$ cat src/rtl/strip_alloc_sched.sv
// First-fit strip allocator: scans strips 1..13 one per cycle for room,
// returns strip id, x offset and y position, and tracks per-strip fill.

module id_to_y (
  input  logic [3:0] id,
  output logic [7:0] y
);
  always_comb begin
    y = 8'd0;
    case (id)
      4'd1:  y = 8'd0;
      4'd2:  y = 8'd8;
      4'd3:  y = 8'd16;
      4'd4:  y = 8'd25;
      4'd5:  y = 8'd32;
      4'd6:  y = 8'd42;
      4'd7:  y = 8'd48;
      4'd8:  y = 8'd59;
      4'd9:  y = 8'd64;
      4'd10: y = 8'd76;
      4'd11: y = 8'd80;
      4'd12: y = 8'd96;
      4'd13: y = 8'd112;
      default: y = 8'd0;
    endcase
  end
endmodule

module strip_alloc_sched #(
  parameter int NUM_STRIPS = 13,
  parameter int STRIP_W    = 128,
  parameter int W_BITS     = 8
) (
  input  logic              clk_i,
  input  logic              rst_ni,
  input  logic              req_valid_i,
  output logic              req_ready_o,
  input  logic [W_BITS-1:0] req_width_i,
  input  logic              clear_i,
  output logic              resp_valid_o,
  input  logic              resp_ready_i,
  output logic              resp_ok_o,
  output logic [3:0]        resp_id_o,
  output logic [W_BITS-1:0] resp_x_o,
  output logic [7:0]        resp_y_o,
  output logic              full_o
);

  // Handshakes: a transfer happens on a rising edge where valid and ready
  // are both high; valid, once raised, holds its payload stable until then.
  typedef enum logic [1:0] {IDLE, SEARCH, RESP} state_t;

  localparam logic [W_BITS:0]   STRIP_W_EXT = (W_BITS+1)'(STRIP_W);
  localparam logic [3:0]        LAST_ID     = 4'(NUM_STRIPS);

  state_t            state_q, state_d;
  logic [3:0]        ptr_q;
  logic [W_BITS-1:0] width_q;
  logic [W_BITS-1:0] fill_q [NUM_STRIPS];
  logic              resp_ok_q;
  logic [3:0]        resp_id_q;
  logic [W_BITS-1:0] resp_x_q;
  logic              full_q;

  logic [W_BITS-1:0] cur_fill;
  logic [W_BITS:0]   sum;
  logic              fits;
  logic              illegal;
  logic              all_full;
  logic [7:0]        y_raw;
  logic [3:0]        ptr_idx;

  assign ptr_idx  = ptr_q - 4'd1;
  assign cur_fill = fill_q[ptr_idx];
  // Widened by one bit so fill + width can never wrap.
  assign sum      = {1'b0, cur_fill} + {1'b0, width_q};
  assign fits     = (sum <= STRIP_W_EXT);
  assign illegal  = (req_width_i == '0) || ({1'b0, req_width_i} > STRIP_W_EXT);

  always_comb begin
    all_full = 1'b1;
    for (int k = 0; k < NUM_STRIPS; k++) begin
      if ({1'b0, fill_q[k]} != STRIP_W_EXT) all_full = 1'b0;
    end
  end

  always_comb begin
    state_d = state_q;
    case (state_q)
      IDLE: begin
        if (!clear_i && req_valid_i) state_d = illegal ? RESP : SEARCH;
      end
      SEARCH: begin
        if (fits || ptr_q == LAST_ID) state_d = RESP;
      end
      RESP: begin
        if (resp_ready_i) state_d = IDLE;
      end
      default: state_d = IDLE;
    endcase
  end

  always_ff @(posedge clk_i) begin
    if (!rst_ni) begin
      state_q   <= IDLE;
      ptr_q     <= 4'd1;
      width_q   <= '0;
      resp_ok_q <= 1'b0;
      resp_id_q <= '0;
      resp_x_q  <= '0;
      full_q    <= 1'b0;
      for (int k = 0; k < NUM_STRIPS; k++) fill_q[k] <= '0;
    end else begin
      state_q <= state_d;
      full_q  <= all_full;
      case (state_q)
        IDLE: begin
          if (clear_i) begin
            for (int k = 0; k < NUM_STRIPS; k++) fill_q[k] <= '0;
          end else if (req_valid_i) begin
            width_q   <= req_width_i;
            ptr_q     <= 4'd1;
            resp_ok_q <= 1'b0;
            resp_id_q <= '0;
            resp_x_q  <= '0;
          end
        end
        SEARCH: begin
          if (fits) begin
            resp_ok_q        <= 1'b1;
            resp_id_q        <= ptr_q;
            resp_x_q         <= cur_fill;
            fill_q[ptr_idx]  <= sum[W_BITS-1:0];
          end else if (ptr_q == LAST_ID) begin
            resp_ok_q <= 1'b0;
            resp_id_q <= '0;
            resp_x_q  <= '0;
          end else begin
            ptr_q <= ptr_q + 4'd1;
          end
        end
        RESP: begin
          // Drop the payload once consumed so idle outputs read as zero.
          if (resp_ready_i) begin
            resp_ok_q <= 1'b0;
            resp_id_q <= '0;
            resp_x_q  <= '0;
          end
        end
        default: ;
      endcase
    end
  end

  id_to_y u_id_to_y (
    .id (resp_id_q),
    .y  (y_raw)
  );

  assign req_ready_o  = (state_q == IDLE);
  assign resp_valid_o = (state_q == RESP);
  assign resp_ok_o    = resp_ok_q;
  assign resp_id_o    = resp_id_q;
  assign resp_x_o     = resp_x_q;
  assign resp_y_o     = resp_ok_q ? y_raw : 8'd0;
  assign full_o       = full_q;

endmodule

$ cat config.mk
export PLATFORM = ihp-sg13g2
export DESIGN_NAME = strip_alloc_sched
export DESIGN_NICKNAME = d
export VERILOG_FILES = /design/src/rtl/strip_alloc_sched.sv
export SDC_FILE = /design/constraint.sdc
export NUM_CORES = 1
export LEC_CHECK = 0
export BUFFER_PORTS_ARGS = -buffer_cell sg13g2_buf_2
export CAP_MARGIN = 20
export CELL_PAD_IN_SITES_DETAIL_PLACEMENT = 0
export CELL_PAD_IN_SITES_GLOBAL_PLACEMENT = 2
export CORE_ASPECT_RATIO = 0.9
export CORE_MARGIN = 20
export CORE_UTILIZATION = 46
export DETAILED_ROUTE_END_ITERATION = 8
export GPL_ROUTABILITY_DRIVEN = 0
export PLACE_DENSITY_LB_ADDON = 0.08
export SLEW_MARGIN = 10
export SYNTH_ARGS = -nofsm -noshare
export SYNTH_HDL_FRONTEND = slang
export SYNTH_SLANG_ARGS = --single-unit
export TNS_END_PERCENT = 5
$ cat constraint.sdc
create_clock -name clk_i -period 8.3 [get_ports clk_i]
set_clock_uncertainty 0.15 [all_clocks]
set_input_delay 1.66 -clock clk_i [delete_from_list [all_inputs] [get_ports clk_i]]
set_output_delay 1.66 -clock clk_i [all_outputs]
set_load 0.02 [all_outputs]
==> impl_metrics.tcl, run 1 <==
set metrics [dict create \
    ys_ff_latch 163 \
    setup_viol 0 \
    cts_buffer_depth 3 \
    hold_violations 0 \
    fillers 2059 \
    setup-tns-final_ns 0 \
    pwr-share-comb_pct 3.7 \
    r2r_start "ptr_q[1]" \
    synth_top_area_share_pct 47.9 \
    critPathKind "register to register" \
    synth.distinct_cells 38 \
    viasPerCell 6.34 \
    synth-seq-area-share_pct 47.9 \
    hold_class "register to register" \
    drc 0 \
    reg2regPathDepth 19 \
    hpwl_mm 30.1 \
    cp_slowest_stage_delay_ns 0.38 \
    drv_cap 0 \
    rsz0062_at_grt "false" \
    tightest_slew_ns 0.480 \
    violations "fanout limit" \
    outcome "complete, but fails checks" \
    dr.pass1.iters 6 \
    cts_setup_buffers 0 \
    synthTopCellsByArea "dfrbpq_1, o21ai_1, nand3_1, mux2_1, mux4_1" \
    drtIter0Drc 351 \
    max_clock_freq_mhz 214 \
    totalPowerFinal_mw 1.99 \
    die_area_um2 53000 \
    leakagePower_nw 1100 \
    cp_common_cell "buf_1" \
    wl_per_cell_um 31.1 \
    drive_above_1_share_pct 7.64 \
    hold_depth 2 \
    syn_avg_cell_area_um2 16.8 \
    io_pins 37 \
    cts.sinks 163 \
    grt_pass1_wl_mm 58.4 \
    cpMaxStageDelayCell "a221oi_1" \
    p_sw_share_pct 16.5 \
    final_cell_area_um2 19200 \
    netlist_area_um2 16700 \
    reg2reg_slack_ns 3.63 \
    critical_path.cell_chain "buf_1 > buf_1 > buf_1 > o21ai_1 > a221oi_1 > a22oi_1 > o21ai_1 > a21oi_2 > a221oi_1 > o21ai_1 > a221oi_1 > nand3b_1 > a21oi_2 > buf_1 > nand4_1 > buf_1 > buf_1 > nand3_1 > o21ai_1" \
    rows 47 \
    cts_tree "done" \
    internal_power_mw 1.66 \
    antenna_cells 0 \
    yosys.area.top_type "dfrbpq_1" \
    port_buffers 35 \
    max_slew_margin_pct 80.8 \
    power.density_nw_per_um2 103 \
    hold_buffers 0 \
    antenna_found_initial 0 \
    power_frac_clock_pct 42.4 \
    final_nets 1255 \
    worstSetupStartpointType "register" \
    drv_fanout 1 \
    hold_end "fill_q[14][1]" \
    report.final.slew_viol_count 0 \
    routed_wl_mm 38.6 \
    clk_pin_slew_worst_paths_ns 0.03 \
    seqPwrFrac_pct 53.9 \
    core-area_um2 35600 \
    grt_max_degree 17 \
    die_w_um 241 \
    post-route-period-util_pct 56.2 \
    p_sw_mw 0.327 \
    cts_buffers 49 \
    cp.required_ns 8.39 \
    start_util_pct 46.8 \
    r2r_end "fill_q[2][1]" \
    die_h_um 221 \
    grt_overflow 0 \
    ctsHtreeMaxLevel 5 \
    max-vdd-ir-drop_mv 2.76 \
    taps 0 \
    ant_nets 0 \
    cp_max_fo 8 \
    grt_pass1_vias 8141 \
    clk_latency_ns 0.37 \
    hold_path.startpoint "fill_q[14][1]" \
    post_cts_resized 0 \
    track_usage_pct 9.71 \
    end_kind "register" \
    worstPathArrival_ns 4.76 \
    placed_area_um2 17700 \
    via_count 7886 \
    area_growth_pct 15.4 \
    cts-root-buf "buf_8" \
    netlist_instances 993 \
    synth-warning-count 1 \
    period_minus_slack_ns 4.67 \
]
-- final cells by class --
class | instances | area (µm²) | area share (%)
timing repair buffer | 140 | 1080 | 5.61
multi-input combinational | 695 | 7290 | 37.9
tie | 164 | 1190 | 6.19
clock buffer | 49 | 1500 | 7.82
sequential | 163 | 7990 | 41.5
inverter | 29 | 158 | 0.821
clock inverter | 3 | 16.3 | 0.0849
-- metrics by stage --
| stage | worst slack, ns | utilization, % | instances | hold slack, ns |
|---|---|---|---|---|
| global placement | 3.82 | 49.8 | 1191 | 0.127 |
| floorplan | 5.14 | - | 1155 | 0.112 |
| finish | 3.63 | 54.1 | 1243 | 0.141 |
| detailed placement | 3.75 | 49.8 | 1191 | 0.129 |
| CTS | 3.73 | 54.1 | 1243 | 0.137 |
| global route | 3.31 | 54.1 | 1243 | 0.157 |
-- how the worst max path moves through the flow --
| stage | startpoint | end | slack (ns) | cells after the start |
|---|---|---|---|---|
| detailed placement | ptr_q[1] | fill_q[2][5] | 3.75 | 22 |
| global route | ptr_q[1] | fill_q[2][5] | 3.31 | 19 |
| floorplan | resp_ready_i | u_id_to_y.y[4] | 5.14 | 11 |
| CTS | ptr_q[1] | fill_q[2][4] | 3.73 | 22 |
| global placement | ptr_q[1] | fill_q[2][1] | 3.82 | 19 |
| finish | ptr_q[1] | fill_q[2][1] | 3.63 | 19 |
-- routing by layer --
metal | global-route usage [%] | wire length, µm | vias to the layer above
Metal1 | - | - | 4038
Metal2 | 22.1 | 19000 | 3738
Metal3 | 17.2 | 18900 | 110
Metal4 | 0.0996 | 624 | 0
Metal5 | 0 | 0 | -
-- power by group through the flow --
stage	Sequential (mW)	Clock (mW)	Combinational, mW
after floorplan	1.08	0	0.0559
after CTS	1.07	0.849	0.0729
final	1.07	0.843	0.0740
after global routing	1.07	0.884	0.0831
after global placement	1.08	0	0.0729
after detailed placement	1.08	0	0.0727
-- synth_stat cells --
cell type	n
or3_1	4
nor3_1	14
a21oi_1	25
nor2b_1	9
nand2b_1	19
tiehi	1
buf_8	11
mux2_1	37
or4_1	4
buf_1	46
and2_1	34
nor2_2	3
mux4_1	12
nor2b_2	1
buf_2	19
nand4_1	14
xor2_1	3
o21ai_1	162
nand3_1	141
buf_4	27
dfrbpq_1	163
and4_1	3
and3_1	8
inv_1	29
nand2_2	2
nor4_1	27
a21oi_2	4
xnor2_1	12
a21o_2	1
or2_1	5
a221oi_1	18
a22oi_1	29
a21o_1	8
nand3b_1	4
buf_16	1
nand2_1	51
tielo	1
nor2_1	41
-- cell families (layout without fill, tap and decap cells) --
logic type                after synthesis  count (layout)  synth area share (%)
and+or+nand+nor                       384             384                  21.0
AOI/OAI and AO/OA                     247             247                  14.7
DFF                                   163             163                  47.9
buffers and inverters                 133             221                  8.17
muxes                                  49              49                  6.78
xor gates and xnor gates               15              15                  1.31
other                                   2             164                0.0872
-- layout by cell type (no fill, tap or decap), drive strengths merged, types with 5 or more instances in the layout --
cell | Yosys | layout
nand4 | 14 | 14
a21oi | 29 | 29
xnor2 | 12 | 12
or2 | 5 | 5
nand2 | 53 | 53
a22oi | 29 | 29
and3 | 8 | 8
tiehi | 1 | 163
nor3 | 14 | 14
buf | 104 | 189
a21o | 9 | 9
nor2 | 44 | 44
o21ai | 162 | 162
nand3 | 141 | 141
nand2b | 19 | 19
a221oi | 18 | 18
inv | 29 | 32
and2 | 34 | 34
mux4 | 12 | 12
dfrbpq | 163 | 163
nor2b | 10 | 10
mux2 | 37 | 37
nor4 | 27 | 27
-- registers in the layout, summed over array words and instances (netlist names) --
name,count
fill_q,128
u_id_to_y.y,7
width_q,8
full_o,1
ptr_q,4
state_q,2
resp_ok_o,1
resp_id_o,4
resp_x_o,8
-- worst max-delay path: cells and delay by family (launching register included) --
| kind | cells | cell delay [ns] |
|---|---|---|
| AO/OA/AOI/OAI | 10 | 2.20 |
| buffers and inverters | 6 | 1.26 |
| flip-flops | 1 | 0.25 |
| AND/OR/NAND/NOR | 3 | 0.67 |
No activity file was read; power rests on OpenSTA's default activity.
==> run 2, diff against run 1 <==
- CORE_UTILIZATION: 46 -> 43
- clock period: 8.3 -> 4.6 ns (I/O delays scaled with it)
==> run 2 against run 1 <==
The run still ends with fanout limit unresolved. Critical path depth unchanged. Via count is 0.52% lower. Register-to-register slack got worse by 3.2 ns. Final cell count is 0.56% higher. Maximum frequency up 12%. Clock power increased by 79%. Power increased by 80%. Combinational power increased by 84%. Critical path type unchanged.
==> impl_metrics.tcl, run 2 (synthesis results as in run 1) <==
set metrics [dict create \
    outcome "complete, but fails checks" \
    violations "fanout limit" \
    rows 48 \
    ant_nets 0 \
    final_nets 1262 \
    seq_area_um2 7990 \
    cts_buffer_depth 3 \
    io_pins 37 \
    drive_above_1_share_pct 8.16 \
    drv_fanout 1 \
    clk_pin_slew_worst_paths_ns 0.03 \
    cts-root-buf "buf_8" \
    reg2reg_slack_ns 0.43 \
    viasPerCell 6.28 \
    hold_class "register to register" \
    ctsHtreeMaxLevel 5 \
    cts_tree "done" \
    drc 0 \
    area_growth_pct 15.8 \
    dr_wl_metal4_um 862 \
    end_kind "register" \
    setup-tns-final_ns 0 \
    clk_latency_ns 0.38 \
    antenna_found_initial 0 \
    fillers 2180 \
    grt_pass1_vias 8109 \
    track_usage_pct 9.41 \
    hold_buffers 0 \
    leakagePower_nw 1230 \
    cts_buffers 49 \
    die_h_um 227 \
    antenna_cells 0 \
    die_area_um2 56100 \
    hpwl_mm 30.7 \
    cts.sinks 163 \
    dr_wl_metal3_mm 18.8 \
    post_cts_resized 0 \
    max_clock_freq_mhz 240 \
    via_count 7845 \
    top_register "fill_q" \
    tightest_slew_ns 0.543 \
    post-route-period-util_pct 90.6 \
    max_slew_margin_pct 78.3 \
    rsz0062_at_grt "false" \
    final_core_utilization_pct 51.4 \
    hold_end "fill_q[15][3]" \
    r2r_start "ptr_q[0]" \
    top_layer "Metal5" \
    hold_violations 0 \
    multi_input_area_um2 7290 \
    power.density_nw_per_um2 186 \
    grt_pass1_wl_mm 59.7 \
    grt_overflow 0 \
    start_util_pct 44.4 \
    wl_metal2_mm 19.4 \
    worstSetupStartpointType "register" \
    cp_max_fo 8 \
    critPathKind "register to register" \
    routed_wl_mm 39.1 \
    report.final.slew_viol_count 0 \
    cp.required_ns 4.70 \
    dp_slack_ns 0.485 \
    period_minus_slack_ns 4.17 \
    max-vdd-ir-drop_mv 5.74 \
    drv_cap 0 \
    cts_setup_buffers 0 \
    dr.pass1.iters 5 \
    fin_ws_ns 0.433 \
    port_buffers 35 \
    r2r_end "fill_q[8][6]" \
    wl_per_cell_um 31.3 \
    drtIter0Drc 387 \
    core-area_um2 37500 \
    hold_path.startpoint "fill_q[15][3]" \
    totalPowerFinal_mw 3.58 \
    setup_viol 0 \
    grt_max_degree 17 \
    reg2regPathDepth 19 \
    taps 0 \
    hold_depth 2 \
    die_w_um 247 \
    final_cell_mix "dfrbpq_1, tiehi, o21ai_1, nand3_1, buf_1" \
    largest_register_ffs 128 \
    worstPathArrival_ns 4.26 \
]
## run 2: power by group
part / total (mW) / internal [mW] / switching [mW]
Sequential: 1.93 / 1.93 / 0.00553
Clock: 1.51 / 1.03 / 0.479
Combinational: 0.136 / 0.0371 / 0.0991
## run 2: through the flow
stage / instances / hold WS (ns) / cell area (µm²)
4_1_cts: 1250 / 0.136 / 19300
3_5_place_dp: 1198 / 0.129 / 17800
3_3_place_gp: 1198 / 0.126 / 17800
2_1_floorplan: 1155 / 0.112 / 17800
6_report: 1250 / 0.137 / 19300
5_1_grt: 1250 / 0.155 / 19300
## run 2: worst max-delay path, stage by stage (launching register included)
cell	delay (ns)
dfrbpq_1	0.25
buf_2	0.20
or3_1	0.25
nand2_2	0.13
a221oi_1	0.29
a221oi_1	0.33
o21ai_1	0.23
a21oi_2	0.11
a221oi_1	0.22
o21ai_1	0.11
a221oi_1	0.36
nand3b_1	0.15
buf_1	0.14
a21oi_2	0.14
buf_1	0.19
buf_2	0.15
nand3_1	0.27
buf_1	0.23
nand3_1	0.09
o21ai_1	0.05
## run 2: how the worst max path moves through the flow
stage | from | to | slack, ns | cells past startpoint
floorplan | ptr_q[1] | fill_q[13][3] | 1.78 | 21
global placement | ptr_q[0] | fill_q[11][6] | 0.54 | 18
detailed placement | ptr_q[0] | fill_q[11][7] | 0.48 | 18
CTS | ptr_q[0] | fill_q[11][6] | 0.45 | 18
global route | ptr_q[0] | fill_q[11][6] | 0.08 | 18
finish | ptr_q[0] | fill_q[8][6] | 0.43 | 19
## run 2: cell type report
type | count | share of cell area [%]
multi-input combinational | 695 | 37.8
timing repair buffer | 147 | 5.93
sequential | 163 | 41.4
clock inverter | 3 | 0.0847
tie | 164 | 6.17
clock buffer | 49 | 7.80
inverter | 29 | 0.818
## run 2: routing by layer
layer   vias up  track usage, %
Metal3      154            16.4
Metal2     3617            21.8
Metal4        6               0
Metal1     4068               -
Metal5        -               0
==> run 3, diff against run 2 <==
--- a/config.mk
+++ b/config.mk
@@ -13,3 +13,3 @@
 export CORE_MARGIN = 20
-export CORE_UTILIZATION = 43
+export CORE_UTILIZATION = 46
 export DETAILED_ROUTE_END_ITERATION = 8
==> constraint.sdc (replaced) <==
create_clock -name clk_i -period 5 [get_ports clk_i]
set_clock_uncertainty 0.15 [all_clocks]
set_input_delay 0 -clock clk_i [delete_from_list [all_inputs] [get_ports clk_i]]
set_output_delay 0 -clock clk_i [all_outputs]
set_load 0.02 [all_outputs]
==> run 3 against run 2 <==
The flow still finishes with violations (fanout limit). Maximum frequency shrank 4.7%. Sequential share of layout area is 0.35 points lower. Register-to-register slack improved by 0.20 ns. Sequential power fell by 8%. Flip-flop and latch count unchanged. Final cell count rose by 0.64%. Critical path depth down 3. Clock power down 7%. Final area is 0.86% higher. Non-clock buffer count rose by 8. Via count rose by 0.65%. Combinational power fell by 4%. Largest power group unchanged. Highest routed layer unchanged.
==> impl_metrics.tcl, run 3 (synthesis results as in run 1) <==
set metrics [dict create \
    die_h_um 221 \
    ctsHtreeMaxLevel 5 \
    period_minus_slack_ns 4.37 \
    cts_buffers 49 \
    clk_latency_ns 0.37 \
    p_sw_share_pct 16.4 \
    drtIter0Drc 317 \
    track_usage_pct 9.84 \
    antenna_found_initial 0 \
    hold_violations 0 \
    ant_nets 0 \
    via_count 7896 \
    rows 47 \
    top_register "fill_q" \
    drv_cap 0 \
    post-route-period-util_pct 87.4 \
    cts_buffer_depth 3 \
    pwr-share-comb_pct 3.9 \
    drv_fanout 1 \
    wl_per_cell_um 31.1 \
    report.final.slew_viol_count 0 \
    grt_overflow 0 \
    cts_setup_buffers 0 \
    leakagePower_nw 1100 \
    rsz0062_at_grt "false" \
    drive_above_1_share_pct 7.63 \
    cts-root-buf "buf_8" \
    cp_max_fo 8 \
    worstPathArrival_ns 4.46 \
    grt_max_degree 17 \
    fin_ws_ns 0.629 \
    power.density_nw_per_um2 170 \
    grt_pass1_vias 7996 \
    cts_tree "done" \
    routed_wl_mm 39.1 \
    hold_class "primary input to register" \
    start_util_pct 46.8 \
    io_pins 37 \
    setup_viol 0 \
    tightest_slew_ns 0.549 \
    hpwl_mm 30.3 \
    dr.pass1.iters 5 \
    violations "fanout limit" \
    max-vdd-ir-drop_mv 4.54 \
    drc 0 \
    critPathKind "register to register" \
    area_growth_pct 16.8 \
    max_clock_freq_mhz 229 \
    clk_pin_slew_worst_paths_ns 0.03 \
    viasPerCell 6.28 \
    end_kind "register" \
    final_nets 1270 \
    seqPwrFrac_pct 53.8 \
    taps 0 \
    holdWs_ns 0.0586 \
    p_sw_mw 0.543 \
    power_frac_clock_pct 42.3 \
    antenna_cells 0 \
    core-area_um2 35600 \
    final_cell_mix "dfrbpq_1, tiehi, o21ai_1, nand3_1, buf_1" \
    dp_slack_ns 0.698 \
    internal_power_mw 2.76 \
    max_slew_margin_pct 78.1 \
    grt_pass1_wl_mm 58.9 \
    cts.sinks 163 \
    outcome "complete, but fails checks" \
    cp.required_ns 5.09 \
    die_w_um 241 \
    largest_register_ffs 128 \
    setup-tns-final_ns 0 \
    worstSetupStartpointType "register" \
    die_area_um2 53000 \
    port_buffers 35 \
]
==> run 3: layer usage <==
metal	GRT usage, %	routed length [µm]
Metal2	23.1	19500
Metal3	16.9	18700
Metal4	0.0913	915
Metal5	0	30
==> run 3: repair_timing <==
item                      CTS  global route
resized for setup           0             0
hold buffers               13             0
hold endpoints to repair   27             0
==> run 3: path summary, 6_finish.rpt <==
check | end | from | slack, ns | depth (start not counted)
max | fill_q[11][6] | ptr_q[0] | 0.63 | 16
min | ptr_q[0] | rst_ni | 0.06 | 3
max reg2reg | fill_q[11][6] | ptr_q[0] | 0.63 | 16
min reg2reg | fill_q[15][3] | fill_q[15][3] | 0.13 | 2
==> run 3: area by class of cell <==
cell class / instances / area, µm²
Inverter: 29 / 158
Clock inverter: 3 / 16.3
Clock buffer: 49 / 1500
Tie cell: 164 / 1190
Multi-Input combinational cell: 695 / 7290
Timing Repair Buffer: 155 / 1310
Sequential cell: 163 / 7990
Fill cell: 2028 / 16100
==> run 3: power groups by stage <==
stage / clock network [mW] / registers [mW] / logic [mW]
after floorplan: 0 / 1.79 / 0.0927
after global placement: 0 / 1.79 / 0.122
after detailed placement: 0 / 1.79 / 0.121
after CTS: 1.41 / 1.78 / 0.128
after global routing: 1.47 / 1.78 / 0.145
final: 1.40 / 1.78 / 0.130
==> run 3: stage by stage <==
step	instance area, µm²	total power [mW]	util, %	cells
after floorplan	17800	1.88	-	1155
after global placement	17700	1.91	49.8	1193
after detailed placement	17700	1.91	49.8	1193
after CTS	19500	3.31	54.7	1258
after global routing	19500	3.39	54.7	1258
final	19500	3.31	54.7	1258
==> run 3: worst max-delay path, stage by stage, from the launching register on <==
cell      delay, ns
dfrbpq_1       0.30
buf_1          0.26
buf_1          0.24
nor2_1         0.12
a221oi_1       0.29
a221oi_1       0.29
o21ai_1        0.20
a21oi_2        0.10
a221oi_1       0.34
o21ai_1        0.12
a221oi_1       0.37
nand3b_1       0.32
a21oi_2        0.24
nand3_1        0.52
buf_1          0.26
nand3_1        0.08
o21ai_1        0.05
